**config.mk**
```make
export PLATFORM = ihp-sg13g2
export DESIGN_NAME = seg_scan_mux
export DESIGN_NICKNAME = d
export VERILOG_FILES = /design/src/rtl/seg_scan_mux.sv
export SDC_FILE = /design/constraint.sdc
export NUM_CORES = 1
export LEC_CHECK = 0
export BUFFER_PORTS_ARGS = -buffer_cell sg13g2_buf_2
export CAP_MARGIN = 25
export CORE_MARGIN = 20
export CORE_UTILIZATION = 40
export CTS_CLUSTER_SIZE = 7
export DETAILED_ROUTE_END_ITERATION = 12
export HOLD_SLACK_MARGIN = 0.02
export PLACE_DENSITY_LB_ADDON = 0.3
export SYNTH_ARGS = -nofsm -noshare
export SYNTH_HDL_FRONTEND = slang
export SYNTH_SLANG_ARGS = --single-unit
```
**constraint.sdc**
```tcl
create_clock -name clk -period 1.9 [get_ports clk]
set_clock_uncertainty 0.05 [all_clocks]
set_input_delay 0.38 -clock clk [delete_from_list [all_inputs] [get_ports clk]]
set_output_delay 0.38 -clock clk [all_outputs]
set_load 0.05 [all_outputs]
```
**src/rtl/seg_scan_mux.sv**
```systemverilog
// -----------------------------------------------------------------------------
// seg_scan_mux
//
// Time-multiplexes three active-low 7-segment patterns (hundreds C, tens D,
// units U) onto one shared segment bus with per-digit anode enables.
//
// New digits are captured into pending registers on load. They reach the
// display only at a frame boundary, so a frame never shows a mix of old and
// new digits. The last GAP cycles of every slot drive all anodes off to stop
// ghosting between digits. Leading-zero blanking and a whole-display blink
// are also provided.
//
// Ports:
//   clk        rising-edge clock
//   rst_n      synchronous reset, active-low
//   load       one-cycle strobe, captures dig_c/dig_d/dig_u into pending
//   dig_c      hundreds pattern, active-low, bit0=a .. bit6=g
//   dig_d      tens pattern, same encoding
//   dig_u      units pattern, same encoding
//   blank_lz   enable leading-zero blanking
//   blink_en   enable whole-display blink
//   seg        shared segment bus, active-low (registered)
//   an         anode enables, active-low, an[2]=C an[1]=D an[0]=U (registered)
//   frame_done one-cycle pulse the cycle after each frame boundary
// -----------------------------------------------------------------------------
module seg_scan_mux #(
    parameter int DIV          = 50000,
    parameter int GAP          = 4,
    parameter int BLINK_FRAMES = 64
) (
    input  logic       clk,
    input  logic       rst_n,
    input  logic       load,
    input  logic [6:0] dig_c,
    input  logic [6:0] dig_d,
    input  logic [6:0] dig_u,
    input  logic       blank_lz,
    input  logic       blink_en,
    output logic [6:0] seg,
    output logic [2:0] an,
    output logic       frame_done
);

    localparam int DIV_W = (DIV > 1) ? $clog2(DIV) : 1;
    localparam int BLK_W = (BLINK_FRAMES > 1) ? $clog2(BLINK_FRAMES) : 1;

    localparam logic [DIV_W-1:0] DIV_LAST  = DIV_W'(DIV - 1);
    // One bit wider than div_cnt so that GAP=0 (window end == DIV) still fits.
    localparam logic [DIV_W:0]   DRIVE_END = (DIV_W + 1)'(DIV - GAP);
    localparam logic [BLK_W-1:0] BLK_LAST  = BLK_W'(BLINK_FRAMES - 1);

    localparam logic [6:0] ZERO    = 7'b1000000;
    localparam logic [6:0] SEG_OFF = 7'h7F;
    localparam logic [2:0] AN_OFF  = 3'b111;

    typedef enum logic [1:0] {
        S_C,
        S_D,
        S_U
    } slot_t;

    slot_t            slot;
    logic [DIV_W-1:0] div_cnt;
    logic [BLK_W-1:0] blink_cnt;
    logic             blink_phase;

    logic [6:0] pend_c, pend_d, pend_u;
    logic [6:0] act_c, act_d, act_u;

    logic       boundary;
    logic       in_window;
    logic       blank_c;
    logic       blank_d;
    logic       blink_off;
    logic [6:0] nxt_seg;
    logic [2:0] nxt_an;

    // Decode of the current cycle's state into what the display should show.
    always_comb begin
        boundary  = (slot == S_U) && (div_cnt == DIV_LAST);
        in_window = ({1'b0, div_cnt} < DRIVE_END);
        // D can only be a leading zero if C already is one.
        blank_c   = blank_lz && (act_c == ZERO);
        blank_d   = blank_c && (act_d == ZERO);
        blink_off = blink_en && blink_phase;

        nxt_seg = SEG_OFF;
        nxt_an  = AN_OFF;
        case (slot)
            S_C: begin
                if (!blank_c) begin
                    nxt_seg = act_c;
                    nxt_an  = 3'b011;
                end
            end
            S_D: begin
                if (!blank_d) begin
                    nxt_seg = act_d;
                    nxt_an  = 3'b101;
                end
            end
            S_U: begin
                nxt_seg = act_u;
                nxt_an  = 3'b110;
            end
            default: begin
                nxt_seg = SEG_OFF;
                nxt_an  = AN_OFF;
            end
        endcase

        if (!in_window || blink_off) begin
            nxt_seg = SEG_OFF;
            nxt_an  = AN_OFF;
        end
    end

    // Scan state, digit registers, blink timer and the registered outputs.
    always_ff @(posedge clk) begin
        if (!rst_n) begin
            slot        <= S_C;
            div_cnt     <= '0;
            blink_cnt   <= '0;
            blink_phase <= 1'b0;
            pend_c      <= SEG_OFF;
            pend_d      <= SEG_OFF;
            pend_u      <= SEG_OFF;
            act_c       <= SEG_OFF;
            act_d       <= SEG_OFF;
            act_u       <= SEG_OFF;
            seg         <= SEG_OFF;
            an          <= AN_OFF;
            frame_done  <= 1'b0;
        end else begin
            if (div_cnt == DIV_LAST) begin
                div_cnt <= '0;
                case (slot)
                    S_C:     slot <= S_D;
                    S_D:     slot <= S_U;
                    default: slot <= S_C;
                endcase
            end else begin
                div_cnt <= div_cnt + DIV_W'(1);
            end

            // The boundary copies the pending value from before this edge,
            // so a load landing on the boundary waits a full frame.
            if (boundary) begin
                act_c <= pend_c;
                act_d <= pend_d;
                act_u <= pend_u;
            end

            if (load) begin
                pend_c <= dig_c;
                pend_d <= dig_d;
                pend_u <= dig_u;
            end

            if (!blink_en) begin
                blink_cnt   <= '0;
                blink_phase <= 1'b0;
            end else if (boundary) begin
                if (blink_cnt == BLK_LAST) begin
                    blink_cnt   <= '0;
                    blink_phase <= ~blink_phase;
                end else begin
                    blink_cnt <= blink_cnt + BLK_W'(1);
                end
            end

            // Output register stage: one cycle behind the scan state.
            seg        <= nxt_seg;
            an         <= nxt_an;
            frame_done <= boundary;
        end
    end

endmodule

```
After elaboration in Yosys (flattened, before gate mapping)
Cells that the tools add are included.
- bitwise logic cells: 2
- eq/ne operators: 6
- reductions and logical operators: 11
- mux-type cells: 8
- $add $sub $neg: 2
- magnitude comparators: 1
- operators with widths (cell ; number):
    7-bit case mux with 3 select lines ; 1
    16-bit by 1-bit adder with 16-bit output (second input constant) ; 1
    16-bit equality test (second input constant) ; 1
    16-bit less-than comparator (second input constant) ; 1
    7-bit equality test (second input constant) ; 2
    7-bit 2-to-1 mux ; 2
    3-bit case mux with 3 select lines ; 1
    6-bit by 1-bit adder with 6-bit output (second input constant) ; 1
    6-bit equality test (second input constant) ; 1
    6-bit 2-to-1 mux ; 1
    1-bit logical AND ; 4
    2-bit case mux with 2 select lines ; 1
    2-bit AND reduction ; 2
    2-bit OR reduction ; 2
    3-bit 2-to-1 mux ; 1
    2-bit by 1-bit equality test with 1-bit output (second input constant) ; 1
    2-bit equality test (second input constant) ; 1
    2-bit zero test ; 1
    2-bit 2-to-1 mux ; 1
    1-bit NOT ; 2
    1-bit zero test ; 1
    1-bit logical OR ; 1
- logic and storage cells: 43
- bits of input ports: 26
- flip-flop bits (word level): 78
- output and inout port bits: 11

Depth between registers and ports, before layout
Gate-level depths: netlist (run 1).
- word-level depth: 5
- gate-level depth with buffers: 8
- mapped depth without buffers: 5

Least setup slack after synthesis (run 1)
No wires, ideal clock.
- kind: register to register
- from: register div_cnt[2]
- to: register blink_cnt[2]
- arrival: 1.072 ns
- setup time: 0.128 ns
- stages on the path, launching flop included: 7
- required time: 1.722 ns
- slack: 0.650 ns
- buffers on the path: 1
- cell sequence: dfrbpq_1 nand4_1 nor4_2 nand3_1 buf_4 or3_1 a21oi_1
- word-level cells in the longest chain between the ends: 2
- RTL lines (what ; line ; RTL):
    start, declared ; 63 ; logic [DIV_W-1:0] div_cnt;
    start signal, assigned ; 143 ; div_cnt <= div_cnt + DIV_W'(1);
    16-bit equality test ; 80 ; boundary = (slot == S_U) && (div_cnt == DIV_LAST);
    1-bit logical AND ; 80 ;
    end signal, assigned ; 168 ; blink_cnt <= blink_cnt + BLK_W'(1);
    end, declared ; 64 ; logic [BLK_W-1:0] blink_cnt;
Every way passes these cells.
A chain may end at the register's enable or synchronous reset.

Worst setup path in the final report (run 1)
Ends and elaborated chain as after synthesis.

==> summary.txt, run 1 <==
Share of the synthesized area in the top cell type: 58.05%
Mapped Avg Cell Area: 17.60 um^2
RePlAce Congestion: 0.4981
PD cells: 421.4 nW/um^2
Main combinational cell family by area after synthesis: simple AND/OR/NAND/NOR gates
Worst-Margin Slew: 322.1 ps
Total track usage: 5.317%
Final hold slack: 189.1 ps
Compound-gate portion of the synthesized area: 3.497%
Slew headroom: 87.16%
Simple-gate share of the synthesized area: 28.78%
Ranking of synthesized cells by area: dfrbpq_1 (58%), nand2_1 (9.7%), nand3_1 (7.2%)
Min cycle time layout: 1615 ps
DP Wirelength: 8023 um
Latest clock arrival within the worst-skew pair: 330 ps
Cell area after synthesis: 6583 um^2
Post-CTS Resized: 0
CTS tree: built
Clk pin slew, worst setup/hold paths: 30 ps
Register area: 3821 um^2
Area after DPL: 7421 um^2
Maxcap violations: 0
Routed Antenna Nets: 0
FF+latch count, synth: 78
Hold Path Class: in -> reg
Final-report setup violation count: 0
Crit path max fanout: 7
Multi-input gate area: 2484 um^2
Setup bufs post-CTS: 0
Setup crit end kind: register
Xor/xnor share of the synthesized area: 3.528%
Top post-synthesis cells by count: nand2_1 (88), dfrbpq_1 (78), nand3_1 (52), nor2_1 (26), nand2b_1 (21)
Setup TNS: 0 ps
CTS sink cnt: 78
Final Non-Filler Cells: 511
Outcome: complete, but fails checks
Routed len/inst: 20.01 um
Max-fanout violation count: 1
DP Cell Count: 492
Fin crit share: 85.00%
Area of the core: 15,930 um^2
Share of cells above drive strength 1: 11.15%
I/O Pins: 37
Clock root cell: buf_4
TritonCTS Buffers: 17
Lkg Pwr: 543.9 nW
Well Taps: 0
Post-Synthesis Cells: 374
Seq/Total Area, Yosys: 58.05%
Power, Total: 3.297 mW
DRC errors left: 0
Initial Util: 41.33%
Area delta synth->final: 18.85%
Crit Path Category: reg -> reg
Startpoint types: register
H-tree Lvls: 4
Vias: 2,690
Final Instance Area: 7824 um^2
Fmax: 0.6192 GHz
Largest net degree at the start of global routing: 17
Final #Nets: 537
Count of cell types in the netlist: 28
Global-route wire length before repair: 17,190 um
Number of cell rows: 33
Mux cell area share after synthesis: 1.930%
Ys Warns: 1
Die Y: 168.3 um
Arrival @ worst endpoint: 1770 ps
Final WL: 10,230 um
Ys flop type: dfrbpq_1
Die Footprint: 28,320 um^2
Total congestion overflow: 0
RSZ-0062 raised after global routing: false
Drt via density: 5.264
Failing checks: max-fanout violations
TritonRoute pass-1 iters: 5
VDD IR max: 20.75 mV
Clock Tree Buf Depth: 2
# port buffers: 36
Diode count: 0
Fillers: 927
Hold_buf cts: 0
Die width: 168.3 um
Antenna violations before repair: 0
Synth area leader: dfrbpq_1
Vias in the first global route: 2,944
Worst EP required: 2050 ps
Drt initial violations: 100
Most frequent cell after synthesis: nand2_1
Final hold viol count: 0
Pins Over Slew Limit: 0
where the power goes:
group | internal, mW | switching, mW | total (mW)
Sequential | 2.13 | 0.0154 | 2.15
Combinational | 0.0383 | 0.0588 | 0.0972
Clock | 0.637 | 0.414 | 1.05
Total | 2.81 | 0.488 | 3.30
path summary, 6_finish.rpt:
| path | endpoint | cells past startpoint | startpoint | slack [ps] |
|---|---|---|---|---|
| worst max register to register | blink_cnt[2] | 6 | div_cnt[2] | 290 |
| worst max-delay path | blink_cnt[2] | 6 | div_cnt[2] | 290 |
| worst min register to register | blink_cnt[3] | 2 | blink_cnt[3] | 260 |
| worst min-delay path | pend_u[2] | 3 | dig_u[2] | 190 |
worst max-delay path, stage by stage, from the launching register on:
cell      delay, ps
dfrbpq_1        220
nand4_1         290
nor4_2          240
nand3_1         300
buf_4           160
or3_1           150
a21oi_1          70
layer usage:
layer	vias to the layer above	wire, um	track usage, %
Metal5	-	0	0
Metal4	0	50	0
Metal3	14	4773	8.880
Metal2	1168	5402	12.83
Metal1	1508	-	-
cell families after synthesis:
| group | after synthesis |
|---|---|
| compound gates | 24 |
| xor+xnor | 16 |
| buf+inv | 26 |
| flops | 78 |
| mux | 7 |
| other cells | 1 |
| simple gates | 222 |
cell type report:
type,count,area share (%)
repair buffers,61,6.609
inverters,6,0.4174
flip-flops and latches,78,48.84
tie cells,78,7.236
clock buffers,17,5.009
clock inverters,2,0.1391
multi-input cells,269,31.75
placed cells by master (no fill, tap or decap), types with 7 or more instances in the layout:
cell type,netlist,layout
buf_1,12,23
nand2_1,88,88
inv_1,6,8
a22oi_1,7,7
nand2b_1,21,21
dfrbpq_1,78,78
a21oi_1,10,10
buf_2,2,37
mux2_1,7,7
o21ai_1,7,7
nand3_1,52,52
nor2_1,26,26
buf_8,5,16
nand4_1,8,8
tiehi,1,78
xor2_1,10,10
state kept, by name (all words and copies together), names as in the netlist:
register and cells:
seg 7, blink_cnt 6, act_c 7, slot 2
frame_done 1, pend_u 7, act_u 7, blink_phase 1
an 3, div_cnt 16, pend_d 7, pend_c 7
act_d 7
through the flow:
step	utilization, %	setup WS, ps
after detailed placement	46.59	302.9
after floorplan	-	649.6
after CTS	49.12	287.8
final	49.12	285.0
after global placement	46.59	358.9
after global routing	49.12	99.87
(Power assumes the default switching activity.)
==> inputs of run 2 (changes only) <==
==> constraint.sdc (replaced) <==
create_clock -name clk -period 1.4 [get_ports clk]
set_clock_uncertainty 0.05 [all_clocks]
set_input_delay 0.28 -clock clk [delete_from_list [all_inputs] [get_ports clk]]
set_output_delay 0.28 -clock clk [all_outputs]
set_load 0.05 [all_outputs]
==> summary.txt, run 2 (synthesis gave the netlist of run 1 again) <==
Multi-input gate area: 2484 um^2 (unchanged)
Worst EP required: 1550 ps (-500 ps)
Vias in the first global route: 2,988 (+1.5%)
Clk pin slew, worst setup/hold paths: 30 ps (about the same)
Fillers: 922 (-0.54%)
Final hold slack: 92.55 ps (-96.58 ps)
Hold_buf cts: 0 (unchanged)
Final hold viol count: 0 (unchanged)
Switching pwr: 0.6706 mW (+37%)
CP max-delay cell: nor4_2
Arrival @ worst endpoint: 1470 ps (-300 ps)
Max-fanout violation count: 1 (unchanged)
Worst-Margin Slew: 208.1 ps (-114.0 ps)
Hold Path Class: in -> reg
Slowest stage delay, CP: 230 ps (-70 ps)
Final WL: 10,890 um (+6.4%)
Cell breakdown of the critical path: nand4_1, nor4_2, nand3_1, buf_4, buf_2, nand2_1, nand3_1
Slew headroom: 91.70% (+4.5 points)
Fmax: 0.7613 GHz (+23%)
Final #Nets: 559 (+4.1%)
Clock root cell: buf_4
Final-report setup violation count: 0 (unchanged)
Routed len/inst: 20.42 um (+2.1%)
Global-route wire length before repair: 17,530 um (+2.0%)
Commonest non-fill, non-tap cell in the layout: nand2_1
Routed Antenna Nets: 0 (unchanged)
Gr busiest metal: Metal2
Startpoint types: register
CP dominant cell by count: nand3_1
CP startpoint: div_cnt[2]
Diode count: 0 (unchanged)
Sequential share of power: 64.9% (-0.3 points)
Die width: 168.3 um (unchanged)
CTS tree: built
Antenna violations before repair: 0 (unchanged)
Pins Over Slew Limit: 0 (unchanged)
Final Non-Filler Cells: 533 (+4.3%)
Startpoint of the worst hold path: dig_d[4]
DP Wirelength: 8354 um (+4.1%)
Lkg Pwr: 530.1 nW (-2.5%)
Int Pwr: 3.818 mW (+36%)
I/O Pins: 37 (unchanged)
Maxcap violations: 0 (unchanged)
Combinational share of power: 3.2% (+0.3 points)
Setup crit end kind: register
Drt via density: 5.188 (-1.5%)
Vias: 2,765 (+2.8%)
Max FFs per register: 16 (unchanged)
Fin crit share: 93.82% (+8.8 points)
Final core utilization: 50.73% (+1.6 points)
Net Sw Frac: 14.94% (+0.14 points)
Min cycle time layout: 1313 ps (-301.5 ps)
DRC errors left: 0 (unchanged)
Area delta synth->final: 22.74%
TritonCTS Buffers: 17 (unchanged)
Power, Total: 4.489 mW (+36%)
Total congestion overflow: 0 (unchanged)
TritonRoute pass-1 iters: 4 (-1)
Initial Util: 41.33% (unchanged)
Crit path max fanout: 8 (+1)
PD cells: 555.6 nW/um^2 (+32%)
Largest net degree at the start of global routing: 17 (unchanged)
Crit Path Category: reg -> reg
RePlAce Congestion: 0.4966 (-0.30%)
Setup TNS: 0 ps (unchanged)
Well Taps: 0 (unchanged)
Latest clock arrival within the worst-skew pair: 330 ps (about the same)
Most frequent cells in the layout: nand2_1 (88), tiehi (78), dfrbpq_1 (76), nand3_1 (52), buf_1 (39)
Share of cells above drive strength 1: 12.38% (+1.2 points)
Die Footprint: 28,320 um^2 (unchanged)
DP Cell Count: 508 (+3.3%)
RR Startpoint: div_cnt[2]
# port buffers: 36 (unchanged)
Failing checks: max-fanout violations
Drt initial violations: 90 (-10%)
Metal2 Use GR: 13.06% (+0.23 points)
Number of cell rows: 33 (unchanged)
Clock share of power: 31.9% (about the same)
CTS sink cnt: 78 (unchanged)
Outcome: complete, but fails checks
H-tree Lvls: 4 (unchanged)
Register area: 3825 um^2 (about the same)
GR Layer Usage Metal3: 9.076% (+0.20 points)
Die Y: 168.3 um (unchanged)
Register name with the most flops: div_cnt
Metal4 usage: 0% (unchanged)
Clock Tree Buf Depth: 2 (unchanged)
Total track usage: 5.421% (+0.10 points)
VDD IR max: 6.984 mV (-66%)
Area of the core: 15,930 um^2 (unchanged)
run 2: power groups by stage:
stage / clock network [mW] / registers, mW / logic [mW]
after floorplan: 0 / 2.94 / 0.0848
after global placement: 0 / 2.94 / 0.138
after detailed placement: 0 / 2.94 / 0.141
after CTS: 1.48 / 2.91 / 0.142
after global routing: 1.55 / 2.91 / 0.167
final: 1.43 / 2.91 / 0.146
run 2: area by class of cell:
type | instances | area share, %
tie cells | 78 | 7.007
clock inverters | 2 | 0.1347
flip-flops and latches | 78 | 47.34
clock buffers | 17 | 4.851
multi-input cells | 269 | 30.74
repair buffers | 83 | 9.522
inverters | 6 | 0.4042
run 2: stage by stage:
step / instance area [um^2] / worst slack [ps]
global placement: 7617 / 53.70
global route: 8080 / -21.93
finish: 8080 / 86.52
floorplan: 7141 / 149.6
CTS: 8020 / 9.889
detailed placement: 7617 / 32.15
run 2: critical path: cells and delay by family (launching register included):
family / cells / cell delay [ps]
DFF: 1 / 190
and+or+nand+nor: 5 / 700
buffers and inverters: 2 / 250
run 2: what timing repair did:
action | in CTS | in global routing
resized for setup | 0 | 4
setup buffers | 0 | 6
hold endpoints to repair | 0 | 0
endpoints found under the setup margin | 0 | 37
run 2: worst paths after layout:
kind	endpoint	slack [ps]	cells past startpoint
max	act_d[5]	90	7
min	pend_d[4]	90	3
max reg2reg	act_d[5]	90	7
min reg2reg	act_u[5]	270	2
run 2: routing by layer:
| metal | wire (um) | part of all wire (%) | vias up |
|---|---|---|---|
| Metal5 | 0 | 0 | - |
| Metal2 | 5767 | 53 | 1185 |
| Metal4 | 127 | 1.2 | 0 |
| Metal1 | - | - | 1556 |
| Metal3 | 4990 | 46 | 24 |
==> inputs of run 3 (changes only) <==
--- a/config.mk
+++ b/config.mk
@@ -8,7 +8,7 @@
 export BUFFER_PORTS_ARGS = -buffer_cell sg13g2_buf_2
 export CAP_MARGIN = 25
 export CORE_MARGIN = 20
-export CORE_UTILIZATION = 40
+export CORE_UTILIZATION = 47
 export CTS_CLUSTER_SIZE = 7
 export DETAILED_ROUTE_END_ITERATION = 12
 export HOLD_SLACK_MARGIN = 0.02
==> constraint.sdc (replaced) <==
create_clock -name clk -period 1.3 [get_ports clk]
set_clock_uncertainty 0.05 [all_clocks]
set_input_delay 0.26 -clock clk [delete_from_list [all_inputs] [get_ports clk]]
set_output_delay 0.26 -clock clk [all_outputs]
set_load 0.05 [all_outputs]
==> summary.txt, run 3 (synthesis gave the netlist of run 1 again) <==
Outcome: complete, but fails checks
Failing checks: max-fanout violations
R2R depth: 7 (unchanged)
Share of cells above drive strength 1: 13.97% (+1.6 points)
Well Taps: 0 (unchanged)
Switching pwr: 0.7156 mW (+6.7%)
Final hold viol count: 0 (unchanged)
Register name with the most flops: div_cnt
Maxcap violations: 0 (unchanged)
DRC errors left: 0 (unchanged)
Sequential share of power: 65.0% (about the same)
Worst-Margin Slew: 194.5 ps (-13.57 ps)
CP startpoint: div_cnt[2]
Area after DPL: 7622 um^2 (about the same)
Largest net degree at the start of global routing: 17 (unchanged)
Pins Over Slew Limit: 0 (unchanged)
Routed len/inst: 19.72 um (-3.4%)
Die Footprint: 25,070 um^2 (-11%)
RR Startpoint: div_cnt[2]
Clk pin slew, worst setup/hold paths: 30 ps (about the same)
DP Wirelength: 8242 um (-1.3%)
PD cells: 594.4 nW/um^2 (+7.0%)
Final WL: 10,590 um (-2.7%)
Area of the core: 13,390 um^2 (-16%)
Global-route wire length before repair: 17,230 um (-1.7%)
Vias in the first global route: 2,942 (-1.5%)
Crit path max fanout: 8 (unchanged)
Max FFs per register: 16 (unchanged)
RSZ-0062 raised after global routing: true
Power, Total: 4.825 mW (+7.5%)
Total track usage: 6.117% (+0.70 points)
Min cycle time layout: 1270 ps (-43.29 ps)
Die width: 158.3 um (-5.9%)
Setup TNS: 0 ps (unchanged)
Clock Tree Buf Depth: 2 (unchanged)
Worst setup path endpoint: blink_cnt[3]
Max-fanout violation count: 1 (unchanged)
Total number of cells along the worst setup path: 7 (unchanged)
R2r endpoint: blink_cnt[3]
RePlAce Congestion: 0.4984 (+0.36%)
Total congestion overflow: 0 (unchanged)
# port buffers: 36 (unchanged)
TritonRoute pass-1 iters: 4 (unchanged)
Arrival @ worst endpoint: 1430 ps (-40 ps)
Int Pwr: 4.109 mW (+7.6%)
Hold Path Class: in -> reg
Setup crit end kind: register
Final Instance Area: 8118 um^2 (+0.47%)
CP max-delay cell: dfrbpq_1
Final-report setup violation count: 0 (unchanged)
I/O Pins: 37 (unchanged)
Routed Antenna Nets: 0 (unchanged)
Fin crit share: 97.71% (+3.9 points)
Drt via density: 5.201 (+0.26%)
Area delta synth->final: 23.32%
Fmax: 0.7873 GHz (+3.4%)
Clock root cell: buf_4
Commonest non-fill, non-tap cell in the layout: nand2_1
Startpoint types: register
Slew headroom: 92.24% (+0.54 points)
Worst slack, placed: 37.03 ps (+4.874 ps)
Number of cell rows: 30 (-9.1%)
Diode count: 0 (unchanged)
TritonCTS Buffers: 17 (unchanged)
Slowest stage delay, CP: 190 ps (-40 ps)
CTS sink cnt: 78 (unchanged)
Worst Path Buf+Inv: 2 (unchanged)
Crit Path Category: reg -> reg
Final WS setup: 29.81 ps (-56.71 ps)
Flop2flop setup slack: 30 ps (-60 ps)
Latest clock arrival within the worst-skew pair: 330 ps (about the same)
Die Y: 158.3 um (-5.9%)
Most frequent cells in the layout: nand2_1 (87), tiehi (78), dfrbpq_1 (76), nand3_1 (52), buf_2 (44)
Net Sw Frac: 14.83% (-0.11 points)
Drt initial violations: 120 (+33%)
Cell breakdown of the critical path: nand4_1, nor4_2, nand3_1, buf_4, buf_8, o21ai_1, a21oi_1
Vias: 2,793 (+1.0%)
H-tree Lvls: 4 (unchanged)
Final #Nets: 563 (+0.72%)
Combinational share of power: 3.2% (about the same)
Delay-heaviest family, CP: simple AND/OR/NAND/NOR gates
Lkg Pwr: 367.1 nW (-31%)
CTS tree: built
Worst EP required: 1460 ps (-90 ps)
Clock share of power: 31.8% (about the same)
Initial Util: 49.16% (+7.8 points)
VDD IR max: 7.193 mV (+3.0%)
Antenna violations before repair: 0 (unchanged)
-- run 3: cell count changes in the layout (fill, tap and decap cells not counted) --
cell | previous run | this run
buf_8 | 18 | 20
nand2_1 | 88 | 87
buf_4 | 5 | 2
and2_1 | 4 | 3
nand2_2 | 0 | 1
buf_16 | 1 | 0
nor4_2 | 2 | 3
buf_2 | 37 | 44
and2_2 | 0 | 1
nor3_1 | 3 | 2
nor3_2 | 0 | 1
nor4_1 | 2 | 1
buf_1 | 39 | 38
-- run 3: worst min path at each step --
stage                       from            to  depth (start not counted)
floorplan           blink_cnt[3]  blink_cnt[3]                          2
global placement    blink_cnt[3]  blink_cnt[3]                          2
detailed placement  blink_cnt[3]  blink_cnt[3]                          2
CTS                     dig_u[0]     pend_u[0]                          3
global route            dig_c[0]     pend_c[0]                          3
finish                  dig_u[0]     pend_u[0]                          3
-- run 3: area by class of cell --
cell class	count	area, um^2
fillers	721	5273
flip-flops and latches	78	3825
multi-input cells	269	2507
repair buffers	87	783.8
tie cells	78	566.1
clock buffers	17	391.9
inverters	6	32.66
clock inverters	2	10.89
-- run 3: what timing repair did --
action	CTS	global route
setup endpoints to repair	0	28
resized for setup	0	14
hold buffers	0	0
setup buffers	0	3
-- run 3: worst register-to-register path, stage delays in order, from the launching register on --
cell and delay, ps:
dfrbpq_1 190, nand4_1 180, nor4_2 190, nand3_1 150, buf_4 130, buf_8 80
o21ai_1 100, a21oi_1 80
-- run 3: per-layer routing --
| metal | global-route usage (%) | routed length (um) |
|---|---|---|
| Metal2 | 15.50 | 5901 |
| Metal3 | 9.519 | 4542 |
| Metal4 | 0.1295 | 147 |
| Metal5 | 0 | 0 |
-- run 3: metrics by stage --
step / hold WS, ps / std cells / utilization, %
detailed placement: 256.7 / 515 / 56.92
global placement: 241.8 / 515 / 56.92
finish: 72.44 / 537 / 60.62
CTS: 58.39 / 534 / 59.93
floorplan: 229.3 / 451 / -
global route: 43.69 / 537 / 60.62
-- run 3: power groups by stage --
stage / registers, mW / logic [mW] / clock network, mW
global placement: 3.16 / 0.146 / 0
CTS: 3.14 / 0.151 / 1.58
floorplan: 3.16 / 0.0913 / 0
global route: 3.14 / 0.175 / 1.66
finish: 3.14 / 0.153 / 1.54
detailed placement: 3.16 / 0.150 / 0
